**config.mk**
```make
export PLATFORM = asap7
export DESIGN_NAME = irrigation_zones
export DESIGN_NICKNAME = d
export VERILOG_FILES = /design/src/rtl/irrigation_zones.sv
export SDC_FILE = /design/constraint.sdc
export NUM_CORES = 1
export LEC_CHECK = 0
export BUFFER_PORTS_ARGS = -buffer_cell BUFx2_ASAP7_75t_R
export CORE_ASPECT_RATIO = 1.5
export CORE_UTILIZATION = 40
export CORNER = BC
export CTS_CLUSTER_SIZE = 30
export DETAILED_ROUTE_END_ITERATION = 6
export PLACE_DENSITY_LB_ADDON = 0.3
export SLEW_MARGIN = 20
export SYNTH_ARGS = -nofsm -noshare
export SYNTH_HDL_FRONTEND = slang
export SYNTH_SLANG_ARGS = --single-unit
export TNS_END_PERCENT = 20
```
**constraint.sdc**
```tcl
# times in ps, capacitances in fF
create_clock -name clk -period 200 [get_ports clk]
set_input_delay 40 -clock clk [delete_from_list [all_inputs] [get_ports clk]]
set_output_delay 40 -clock clk [all_outputs]
set_load 1 [all_outputs]
```
**src/rtl/irrigation_zones.sv**
```systemverilog
// irrigation_zones: debounced tank/climate sensing, inlet valve, alarm and round-robin zone watering (in: clk rst_n H M L Ua T Us zone_en; out: Ve Al E Bs Vs busy)
module irrigation_zones #(
  parameter int N_ZONES       = 4,
  parameter int DEB_CYCLES    = 4,
  parameter int WATER_CYCLES  = 16,
  parameter int SETTLE_CYCLES = 2
) (
  input  logic               clk,
  input  logic               rst_n,
  input  logic               H,
  input  logic               M,
  input  logic               L,
  input  logic               Ua,
  input  logic               T,
  input  logic [N_ZONES-1:0] Us,
  input  logic [N_ZONES-1:0] zone_en,
  output logic               Ve,
  output logic               Al,
  output logic               E,
  output logic [N_ZONES-1:0] Bs,
  output logic [N_ZONES-1:0] Vs,
  output logic               busy
);
  localparam int NI = N_ZONES + 5;
  localparam int DW = $clog2(DEB_CYCLES + 1);
  localparam int CW = $clog2((WATER_CYCLES > SETTLE_CYCLES ? WATER_CYCLES : SETTLE_CYCLES) + 1);
  localparam int ZW = N_ZONES > 1 ? $clog2(N_ZONES) : 1;

  typedef enum logic [1:0] {IDLE, SELECT, WATER, SETTLE} state_t;

  logic [NI-1:0] sync1_q, sync2_q, deb_q, deb_d;
  logic [NI-1:0][DW-1:0] dcnt_q, dcnt_d;
  logic h, m, l, ua, t;
  logic [N_ZONES-1:0] us, req;
  logic e_d, e_q, al_d, al_q, ve_d, ve_q;
  state_t state_q, state_d;
  logic [CW-1:0] cnt_q, cnt_d;
  logic [ZW-1:0] grant_q, grant_d, last_q, last_d, sel, idx;
  logic found, drip_q, drip_d, busy_q, busy_d;
  logic [N_ZONES-1:0] bs_q, bs_d, vs_q, vs_d, onehot;

  assign {us, t, ua, l, m, h} = deb_q;
  assign req = zone_en & ~us;
  assign e_d = (m & ~l) | (h & ~m);
  assign al_d = e_d | ~l;
  assign ve_d = (h | e_d) ? 1'b0 : (~m | ve_q);

  always_comb begin
    deb_d = deb_q;
    dcnt_d = '0;
    for (int i = 0; i < NI; i++)
      if (sync2_q[i] != deb_q[i]) begin
        if (dcnt_q[i] == DW'(DEB_CYCLES - 1)) deb_d[i] = sync2_q[i];
        else dcnt_d[i] = dcnt_q[i] + 1'b1;
      end
  end

  always_comb begin
    sel = '0;
    idx = '0;
    found = 1'b0;
    for (int k = N_ZONES - 1; k >= 0; k--) begin
      idx = ZW'((int'(last_q) + 1 + k) % N_ZONES);
      if (req[idx]) begin
        sel = idx;
        found = 1'b1;
      end
    end
  end

  always_comb begin
    state_d = state_q;
    cnt_d = cnt_q;
    grant_d = grant_q;
    last_d = last_q;
    drip_d = drip_q;
    case (state_q)
      IDLE: if (|req && !al_d) state_d = SELECT;
      SELECT: begin
        state_d = found ? WATER : IDLE;
        cnt_d = '0;
        if (found) begin
          grant_d = sel;
          last_d = sel;
          drip_d = (t & ~ua) | ~m;
        end
      end
      WATER: begin
        if (cnt_q == CW'(WATER_CYCLES - 1) || us[grant_q] || !zone_en[grant_q] || al_d) begin
          state_d = SETTLE;
          cnt_d = '0;
        end else cnt_d = cnt_q + 1'b1;
      end
      default: begin
        if (cnt_q == CW'(SETTLE_CYCLES - 1)) state_d = IDLE;
        else cnt_d = cnt_q + 1'b1;
      end
    endcase
    onehot = N_ZONES'(1) << grant_d;
    bs_d = (state_d == WATER && !drip_d) ? onehot : '0;
    vs_d = (state_d == WATER && drip_d) ? onehot : '0;
    busy_d = state_d == SELECT || state_d == WATER;
  end

  always_ff @(posedge clk or negedge rst_n)
    if (!rst_n) begin
      sync1_q <= '0;
      sync2_q <= '0;
      deb_q <= '0;
      dcnt_q <= '0;
      e_q <= 1'b0;
      al_q <= 1'b0;
      ve_q <= 1'b0;
      state_q <= IDLE;
      cnt_q <= '0;
      grant_q <= '0;
      last_q <= ZW'(N_ZONES - 1);
      drip_q <= 1'b0;
      bs_q <= '0;
      vs_q <= '0;
      busy_q <= 1'b0;
    end else begin
      sync1_q <= {Us, T, Ua, L, M, H};
      sync2_q <= sync1_q;
      deb_q <= deb_d;
      dcnt_q <= dcnt_d;
      e_q <= e_d;
      al_q <= al_d;
      ve_q <= ve_d;
      state_q <= state_d;
      cnt_q <= cnt_d;
      grant_q <= grant_d;
      last_q <= last_d;
      drip_q <= drip_d;
      bs_q <= bs_d;
      vs_q <= vs_d;
      busy_q <= busy_d;
    end

  assign E = e_q;
  assign Al = al_q;
  assign Ve = ve_q;
  assign Bs = bs_q;
  assign Vs = vs_q;
  assign busy = busy_q;
endmodule

```
==> out/summary.md, run 1 <==
The run finished with clean final reports. The worst flop-to-flop path startpoint is deb_q[5]. In this run the most critical hold path is launched from Us[2]. The floorplan has 51 rows.

STA puts the critical path data arrival time at 226 ps. The delay of the slowest cell on the worst path is 56 ps. The run gives 78 as the CTS sink count.

The run gives 0 as the number of max-cap violations. The class of the worst hold path was primary input to flop. Die boundary height: 15.9 um. The maximum vdd ir drop was 6.68 mV; the die outline area was 180 um2.

The critical path data required time was 234 ps; the maximum fanout along the worst path was 5. For this block, the routed nets add up to 750 um of wire. The synthesized design devotes to its leading area cell type 57.2% of total area. In the final timing run, aggregate negative setup slack is 0 ps.

Wire segments on M3 add up to 423 um in the final route. Number of global-route vias before repair: 2,937. Combinational logic is responsible for 44.7% of the overall power. The tools report the startpoint type of the worst setup path as a flop.

The critical path goes through AND3x1 -> AO211x2 -> AND4x1 -> AO32x1 -> AND3x2. The synthesis-stage register bit count came out at 78. For this design the static power due to leakage is 0.0287 uW. On the final layout, the worst clock skew is 3.06 ps.

The H-tree was split into 3 levels. The tools report the number of instances in the synthesized netlist as 312. The average via count per standard cell was 5.49. For the global-route wire length before repair, the log shows 1280 um. The tools report the detailed placer's ending HPWL as 587 um. Net switching share of the total power: 35.5%.

Clock-pin slew was measured on the worst setup and hold paths at 18 ps. Overall routing resource usage: 5.59%. The routed layout has 3,059 vias.

The net count of the finished layout is 467. The boundary pin count is 27. The worst path needs 193 ps of the cycle, external delays included. For the pin with the worst max-slew slack, the measured transition is 63.7 ps.

Setup repair after global routing left no endpoint under its margin. The initial utilization of the core area, before any placement, comes to 40.7%. Global routing used 10.6% of the available M2 tracks. Number of antenna-violating nets in the routed design: 0.

The die is 11.3 um wide. For the number of failing hold endpoints at the final stage, the log shows 0. Power share of the clock group: 17.4%.

The run gives 1 as the count of synthesis-stage warnings from yosys. Based on the critical path, the design can be clocked at up to 5190 MHz. The clock passes through at most 2 buffers. The pin count of the biggest net entering global routing came out at 41. The logs give 9 for the number of buffers added by the clock tree synthesis step and 2.28 ps for the worst hold slack. Dividing the synthesized area by the synthesized cell count gives 0.166 um2. Worst setup path category: flop to flop. The clock latency of the later-clocked register in the worst-skew pair was 47 ps; the layout-stage area growth over the synthesis result was 23.0%. The number of fill cells is 677, and the power density of the placed cells is 35,700 nW/um2.

In this design, the largest share of critical-path delay is due to simple AND/OR/NAND/NOR gates. The slowest stage of the critical path is the DFFASRHQNx1 cell. Of the available clock period, the critical path in the final layout requires 96.3%.

For the final-report max-slew violation count, the log shows 0. The tools report the amount of wire on M4 after detailed routing as 41 um. 0 antenna diodes ended up in the layout.

After detailed routing, the number of remaining DRC violations is 0. TritonCTS built the clock tree. The number of detailed-route iterations in the first pass was 3.

The port buffer count is 26, and the cell internal power dissipation is 1460 uW. The post-route netlist has 33.2% of its cells at a drive strength greater than 1. In the post-synthesis netlist, the biggest area contributors are DFFASRHQNx1 57%, XOR2x2 5.6%, INVx1 4.5%. The design draws 2270 uW. The DRC violation total after the first TritonRoute iteration was 66. The most instantiated flip-flop cell in the synthesis netlist was DFFASRHQNx1. For the global-route M4 utilization, the log shows 2.24%. The total area inside the core boundary comes to 127 um2. Placer congestion estimate: 0.547. STA classifies the critical path endpoint as a flop. The sequential share of power was 38.0%; the detailed-routing wirelength on M2 was 261 um.

The detail-routed net length per standard cell came out at 1.35 um. The most used routing layer was M3. Setup violations remaining at the end of the flow were counted as 0.

After synthesis the cells add up to 51.7 um2. The library cells used most frequently in the layout, excluding fill and tap cells, are 78 x DFFASRHQNx1, 78 x TIEHIx1, 53 x INVx1. The largest total area in the synthesized netlist belongs to DFFASRHQNx1. For this run, global-route usage on M3 was measured as 12.2%. Summed over all nets, the switching power comes to 806 uW. Headroom to the max-slew limit came out at 80.1%. The worst path buffer plus inverter count was 0.

CTS placed an instance of BUFx4 at the clock tree root. For this run, asynchronously set or reset flops after synthesis account for 100%. The source of the critical timing path was deb_q[5]. The proportion of synthesized chip area in sequential cells is 57.2%, and the distinct cell type count of the synthesized netlist is 34.

The run gives 0 as the count of cells resized by post-cts repair. Summed over all layers, the global routing overflow is 0.
-- routing by layer --
layer,up-vias,share of wire (%)
M1,1215,-
M2,1740,35
M3,81,56
M4,23,5.5
M5,0,3.2
M6,0,0
M7,-,0
-- power groups by stage --
| stage | registers, uW | clock network [uW] | logic, uW |
|---|---|---|---|
| floorplan | 848 | 0 | 859 |
| detailed placement | 878 | 0 | 999 |
| global placement | 875 | 0 | 991 |
| finish | 862 | 394 | 1010 |
| global route | 874 | 417 | 1060 |
| CTS | 864 | 401 | 1010 |
-- cell usage after synthesis, types with 2 or more instances --
cell,instances
DFFASRHQNx1,78
INVx1,53
AND2x2,24
XOR2x2,18
OR3x1,15
AOI21x1,13
OA211x2,13
AND3x1,11
NAND2x1,11
NOR2x1,11
AO21x1,10
AND4x1,5
OA21x2,5
OR4x1,5
AND3x2,4
AOI22x1,4
OAI21x1,4
AO211x2,3
AO32x1,3
BUFx4f,3
OR2x2,3
AOI211x1,2
BUFx2,2
BUFx6f,2
-- stage by stage --
stage          util (%)  instances  worst slack [ps]  cell area, um2
5_1_grt            50.0        557              2.31            63.6
3_3_place_gp       47.8        528              8.76            60.8
6_report           50.0        557              7.30            63.6
3_5_place_dp       47.8        528              6.55            60.8
4_1_cts            49.7        552              6.49            63.2
2_1_floorplan         -        389              9.69            55.1
-- worst reg2reg max path: cells and delay by family, from the launching register on --
family             cells  stage delay, ps
DFF                    1              56
and+or+nand+nor        3              76
AOI/OAI and AO/OA      2              48
-- state kept, by name (all words and copies together) (netlist names), 2 cells and up --
name     flops
state_q      2
last_q       2
Vs           4
Bs           4
cnt_q        5
deb_q        9
sync2_q      9
dcnt_q      27
sync1_q      9
grant_q      2
-- cells by family (layout without fill, tap and decap cells) --
group | count (synthesis) | in the layout | share of synthesized area [%]
other | 1 | 78 | 0.0846
buffers and inverters | 64 | 130 | 6.60
AO/OA/AOI/OAI | 59 | 59 | 14.2
XOR/XNOR | 19 | 19 | 5.89
AND/OR/NAND/NOR | 91 | 91 | 16.0
flip-flops | 78 | 78 | 57.2
-- what timing repair did --
| action | CTS | global route |
|---|---|---|
| hold endpoints to repair | 17 | 4 |
| setup buffers | 0 | 1 |
| setup endpoints to repair | 0 | 1 |
| hold buffers | 10 | 4 |
-- final timing paths --
path | end | slack (ps) | cells after the start
max | Vs[2] | 7 | 5
min | sync1_q[7] | 2 | 2
max reg2reg | Vs[2] | 7 | 5
min reg2reg | sync2_q[5] | 30 | 1
max in group asynchronous | sync2_q[7] | 129 | 3
min in group asynchronous | dcnt_q[0] | 10 | 2
-- final cells by class --
class                   instances  area (um2)  area share, %
multi-input cells             169        18.7           29.4
well taps                     102        2.97           4.68
inverters                      56        2.54           3.99
repair buffers                 60        4.72           7.43
flip-flops and latches         78        29.6           46.5
clock buffers                  14        1.71           2.68
tie cells                      78        3.41           5.36
Power figures use the tool's default switching activity.
==> run 2, diff against run 1 <==
- BUFFER_PORTS_ARGS: -buffer_cell BUFx2_ASAP7_75t_R -> -buffer_cell BUFx4_ASAP7_75t_R
- CORE_UTILIZATION: 40 -> 26
- CTS_BUF_LIST: not set -> BUFx16f_ASAP7_75t_R
==> run 2 against run 1 <==
Utilization is 16 points lower. Count of clock-buffer cells in the layout is 5 lower. Critical path type unchanged. Via count is 0.75% lower. Setup slack worse by 5.0 ps. Die area is 45% higher. Largest power group unchanged. Wire length is 4.5% higher. Sequential cell count stayed put.
==> out/summary.md, run 2 (synthesized netlist as in run 1, its figures left out) <==
The run finished with clean final reports. In this run the vertical extent of the chip is 19.3 um. For the number of antenna-violating nets in the routed design, the log shows 0. Root buffer cell: BUFx16f.

OpenSTA, run right after detailed placement, puts the worst setup slack at 5.46 ps. Counting the buffers created by CTS gives 9. The placed cell count is 550. The run gives 2560 uW as the overall power of the completed layout. The CTS sink count is 78. In the global route stage, M2 resource usage came out at 7.41%. The most flop-heavy register is dcnt_q. On the final layout, the worst clock skew is 4.06 ps. Maximum level of the CTS H-tree: 3.

The worst setup path is launched from a flop. Clock transition at the registers of the reported paths: 10 ps. The clock latency of the later-clocked register in the worst-skew pair is 38 ps, and the final wirelength is 784 um. For this run, design rule violations remaining after detail routing come to 0.

The measured slew at the worst slew-check pin was 119 ps. The worst pin sits at a relative slew slack of 62.9%. Max-cap violations in this run came to 0.

The average via count per standard cell came out at 5.36. The die covers 260 um2. The clock passes through at most 2 buffers.

The logs give 222 ps for the critical path data required time and 27 for the boundary pin count. The fraction of final layout cells sized beyond drive strength 1 was 30.7%. In the final timing run, aggregate negative setup slack is 0 ps.

The global routing stage identified its most utilized layer as M3. Summed over all layers, the global routing overflow is 0. The shortest period the worst path allows was 198 ps; the placement row count was 63.

Timing would allow up to 5060 MHz. The congestion estimate from routability-driven global placement came to 0.550. Setup repair after global routing could not meet its margin everywhere. The power density of the placed cells was 39,100 nW/um2; the global-route wire length before repair was 1330 um. For the via count, the log shows 3,036.

Of the available clock period, the critical path in the final layout requires 98.8%. After the first detailed-routing iteration, the DRC count stood at 82. For the final-report max-slew violation count, the log shows 0. For this configuration, the core starts out at a cell density of 26.6%.

For the final non-filler cell area, the log shows 65.4 um2. The layout-stage area growth over the synthesis result was 26.6%. The total number of nets in the final design was 450; the leakage power of the design was 0.0306 uW.

The top cell types in the final layout, fill and taps aside, are 78 x DFFASRHQNx1, 78 x TIEHIx1, 54 x INVx1. Data arrives at the worst endpoint at 220 ps. The run gives 0 as the number of diodes. STA classifies the critical path endpoint as a flop. For this run, global-route usage on M4 was measured as 1.32%. In the global route stage, overall resource usage came out at 4.02%. The total of endpoints with negative setup slack in the final report is 0. The die width is 13.5 um. Count of placed standard cells in the final layout, fillers left out: 566.

The register with the most flip-flops in the layout has 27 of them. In this run the worst path has a maximum fanout of 7. Input and output buffers added on the ports amount to 26. The global routing M3 resource utilization is 8.94%. The worst setup path category is flop to flop. For the maximum vdd ir drop, the log shows 8.76 mV. The logs give 2.30 ps for the final setup slack of the worst path and 2,946 for the number of global-route vias before repair. Detail-routed net length per standard cell: 1.39 um.

Entering global routing, the biggest net connects 49 pins. TritonCTS built the clock tree. For the number of detailed-route iterations in the first pass, the log shows 4. The total area inside the core boundary comes to 195 um2. The run gives 0 as the number of failing hold endpoints at the final stage.

Class of the worst hold path: primary input to flop. Detailed placement ended at an HPWL of 601 um. In this run the cell area measured after placement is 62.1 um2.
## run 2: cell count changes in the layout (fill, tap and decap cells not counted), sizes merged
cell / change
BUF: -22
INV: +7
## run 2: path summary, 6_finish.rpt
kind / start / end / slack (ps) / cells after the start
max in group asynchronous: rst_n / last_q[1] / 131 / 1
worst max register to register: deb_q[6] / Bs[2] / 2 / 5
worst min-delay path: Us[3] / sync1_q[8] / 6 / 1
min in group asynchronous: rst_n / deb_q[6] / 20 / 1
worst max-delay path: deb_q[6] / Bs[2] / 2 / 5
worst min register to register: sync1_q[3] / sync2_q[3] / 29 / 1
## run 2: repair_timing
item | 4_1_cts | 5_1_grt
hold buffers | 0 | 0
setup buffers | 0 | 0
gates resized for setup | 0 | 0
setup endpoints to repair | 0 | 7
## run 2: cell type report
cell class                 instances  area, um2
inverter                          56       2.54
clock buffer                       9       2.89
fill                             919        129
tie                               78       3.41
sequential                        78       29.6
clock inverter                     7      0.496
tap                              126       3.67
multi-input combinational        169       18.7
timing repair buffer              43       4.20
## run 2: metrics by stage
step	utilization, %	hold WS [ps]
after floorplan	-	14.2
after global placement	31.9	31.0
after detailed placement	31.9	31.3
after CTS	33.6	4.43
after global routing	33.6	4.23
final	33.6	5.60
## run 2: worst max-delay path, cell delays in order (launching register included)
cell         delay (ps)
DFFASRHQNx1          59
AND3x1               24
AO211x2              20
AND4x1               30
AO32x1               27
AND3x2               22
## run 2: report_power, final
part / switching, uW / internal [uW] / total (uW)
clock network: 257 / 424 / 681
logic: 458 / 543 / 1000
registers: 160 / 717 / 878
## run 2: per-layer routing
layer	share of wire [%]	vias to the layer above	wire (um)
M5	4.0	0	31
M1	-	1183	-
M6	0	0	0
M3	57	95	443
M2	34	1733	268
M4	5.1	25	40
M7	0	-	0
==> run 3, diff against run 2 <==
- ABC_AREA: not set -> 1
- SLEW_MARGIN: 20 -> 5
==> run 3 against run 2 <==
The run now ends with negative setup slack unresolved. Clock power up 2.9%. Area after synthesis up 3.9%. Die area rose by 3.4%. Largest power group unchanged. Global-route usage is 0.22 points higher. Critical endpoint is now Bs[3]. Count of clock-buffer cells in the layout unchanged. Clock skew down 0.85 ps. Wire length grew 7.9%. Sequential share of layout area down 2.9 points. Sequential cell count did not move.
==> out/summary.md, run 3 <==
The run finished, with violations left. The final reports fail on negative setup slack. Setup violations remaining at the end of the flow were counted as 4.

The signal on the critical path passes through BUFx6f -> INVx3 -> NAND2x1 -> NOR2x1 -> NOR2x1 -> NAND2x1 -> OAI21x1 -> INVx1 -> NAND2x1 -> AOI21x1 -> NOR3x1. The clock drives 78 sinks. The root buffer cell chosen for the clock tree is BUFx16f.

The synthesis-stage register bit count is 78. The fraction of the cycle the final worst path needs is 101%. Cell with the largest stage delay on the worst path: DFFASRHQNx1. In this run the mean area of a mapped cell was 0.154 um2.

The initial utilization of the core area, before any placement, comes to 26.7%. Synthesis handed over a netlist of 350 instances. The number of remaining DRC errors was 0; the share of synthesized flip-flops with an asynchronous set or reset was 100%. Element type at the critical path end: a flop. The run gives 0 as the number of max-cap violations. After detailed routing, the total wire length is 846 um. At the pin with the least slew margin, the transition time is 106 ps. The filler cells instantiated in the layout total 966. The tools report the cell area after placement as 65.8 um2. The worst flop-to-flop path startpoint is last_q[0].

In the post-synthesis netlist, the cell with the most instances is DFFASRHQNx1. At the end of routability-driven placement, the weighted congestion stood at 0.538. The die is 13.7 um wide.

Grouping stages by cell kind, the critical path spends the most delay in simple AND/OR/NAND/NOR gates. Registers take 29.6 um2. In this run the standard cell core region covers 202 um2.

Overall routing resource usage: 4.23%. Entering global routing, the biggest net connects 49 pins. The source of the critical timing path is last_q[0]. The design draws 2960 uW.

The detail route stage leaves a number of antenna-violating nets equal to 0. Summed over all nets, the half-perimeter wirelength after detailed placement is 663 um. The die outline area was 269 um2; the number of global-route vias before repair was 3,174. The most flop-heavy register is dcnt_q.

The worst setup path is of the flop to flop kind. For the count of placed standard cells in the final layout, fillers left out, the log shows 623. The maximum level of the CTS H-tree was 3. The run gives 53.7 um2 as the post-synth design cell area. The worst path buffer plus inverter count works out to 3.

Setup repair after global routing could not meet its margin everywhere. Buffers placed on the I/O ports in this run total 26. The synthesized design spends more area on one cell type than any other, namely DFFASRHQNx1. The final-report max-slew violation count is 0, and the area occupied by multi-input gates is 20.8 um2. The logs give 70.0 um2 for the final non-filler cell area and 64 for the placement row count. The top cell type by area accounts for 55.0% of the synthesized area. Data arrives at the worst endpoint at 224 ps. In this run, the number of DRC markers left after iteration 0 of detailed routing was 41. By area the synthesized netlist is led by DFFASRHQNx1 55%, NOR2x1 6.3%, INVx1 5.8%.

The total overflow reported by the global router was 0. IR analysis of the VDD net gives a maximum drop of 7.24 mV. For the number of detailed-route iterations in the first pass, the log shows 3. The utilization after layout is 34.7%, and the leakage power of the design is 0.0334 uW. After detailed routing, the number of vias per cell comes to 4.95.

The tools report the distinct cell type count of the synthesized netlist as 29. The worst setup path is launched from a flop. Cells with a size suffix above 1 make up 26.5% of the layout. The boundary pin count was 27; the count of synthesis-stage warnings from yosys was 1.

By count the netlist is led by 78 x DFFASRHQNx1, 71 x INVx1, 39 x NOR2x1. On the final layout, the worst hold slack is 5.37 ps. Including well taps, the total number of placed cells is 605. For the final setup slack of the worst path, the log shows -2.17 ps. The clock transition at the registers of the reported paths is 10 ps.

Worst-case register-to-register setup slack: -2 ps. Class of the worst hold path: primary input to flop. The global-route wire length before repair was 1460 um. From synthesis to final layout, the design area changed by 30.2%. The tools report the source of the worst hold timing path as M.

The via count was 3,086; the maximum operating frequency was 4950 MHz. Power spread over the standard cell area amounts to 42,300 nW/um2. The number of failing hold endpoints at the final stage came out at 0. Clock latency on the worst-skew pair, taken at its later pin, is 38 ps. For the worst setup path, the data required time is 221 ps.

No sink is reached through more buffers than the 2 on the longest clock path. The top cell types in the final layout, fill and taps aside, are 78 x DFFASRHQNx1, 78 x TIEHIx1, 70 x INVx1. For the final database, setup skew stands at 3.21 ps. For this run, the slowest stage of the critical path takes 45 ps.

The total number of nets in the final design was 505. The number of diodes came out at 0. The number of buffers inserted for hold repair after clock tree synthesis is 0, and the flip-flop count of the largest register, all copies and words added is 27. The detail-routed net length per standard cell was 1.36 um; the shortest period the worst path allows was 202 ps. Measured against its own limit, the worst slew margin works out to 66.9%. The dominant cell type by count on the critical path is NAND2x1.

The tools report the proportion of synthesized chip area in sequential cells as 55.0%. The number of buffers added by the clock tree synthesis step was 9; the die boundary height was 19.6 um. In the synthesized netlist the dominant register cell turns out to be DFFASRHQNx1.

Along the worst path, the maximum fanout reaches 5. TritonCTS built the clock tree.
[run 3: timing repair]
item,in CTS,in global routing
setup buffers,2,0
setup endpoints to repair,8,8
pin swaps,8,0
resized for setup,5,1
[run 3: worst paths after layout]
check | end | depth (start not counted)
worst max-delay path | Bs[3] | 11
worst min-delay path | sync1_q[1] | 1
worst max register to register | Bs[3] | 11
worst min register to register | sync2_q[0] | 1
max in group asynchronous | dcnt_q[19] | 2
min in group asynchronous | sync1_q[4] | 1
[run 3: cell type report]
type / instances / share of cell area (%)
repair buffers: 55 / 7.84
multi-input cells: 193 / 29.8
tie cells: 78 / 4.88
well taps: 128 / 5.34
flip-flops and latches: 78 / 42.3
clock inverters: 7 / 0.855
inverters: 75 / 4.90
clock buffers: 9 / 4.13
[run 3: cells by family after synthesis]
group,after synthesis,synth area share (%)
other,1,0.0814
xor gates and xnor gates,12,3.61
buffers and inverters,78,6.92
and+or+nand+nor,131,24.1
DFF,78,55.0
AOI/OAI and AO/OA,50,10.2
[run 3: worst register-to-register path, stage delays in order (launching register included)]
cell and delay (ps):
DFFASRHQNx1 45, BUFx6f 18, INVx3 11, NAND2x1 12, NOR2x1 9, NOR2x1 12
NAND2x1 11, OAI21x1 16, INVx1 10, NAND2x1 11, AOI21x1 19, NOR3x1 12
[run 3: power by group]
| group | total [uW] | switching (uW) | leakage (uW) | internal, uW |
|---|---|---|---|---|
| logic | 1400 | 763 | 0.0213 | 641 |
| registers | 857 | 133 | 0.00868 | 725 |
| clock network | 701 | 273 | 0.00338 | 428 |
| total | 2960 | 1170 | 0.0334 | 1790 |
[run 3: metal layers]
layer  wire [um]  up-vias  part of all wire (%)  track usage [%]
M4            33       28                   3.9             1.15
M7             0        -                     0                0
M5            27        0                   3.2             1.93
M2           299     1729                    35             7.77
M6             0        0                     0                0
M1             -     1262                     -                -
M3           485       67                    57             9.62
[run 3: stage by stage]
| step | TNS, ps | worst slack [ps] |
|---|---|---|
| 2_1_floorplan | -65.3 | -9.06 |
| 3_3_place_gp | -27.7 | -5.52 |
| 3_5_place_dp | -22.5 | -4.75 |
| 4_1_cts | -6.85 | -2.12 |
| 5_1_grt | -61.6 | -9.50 |
| 6_report | -7.17 | -2.17 |
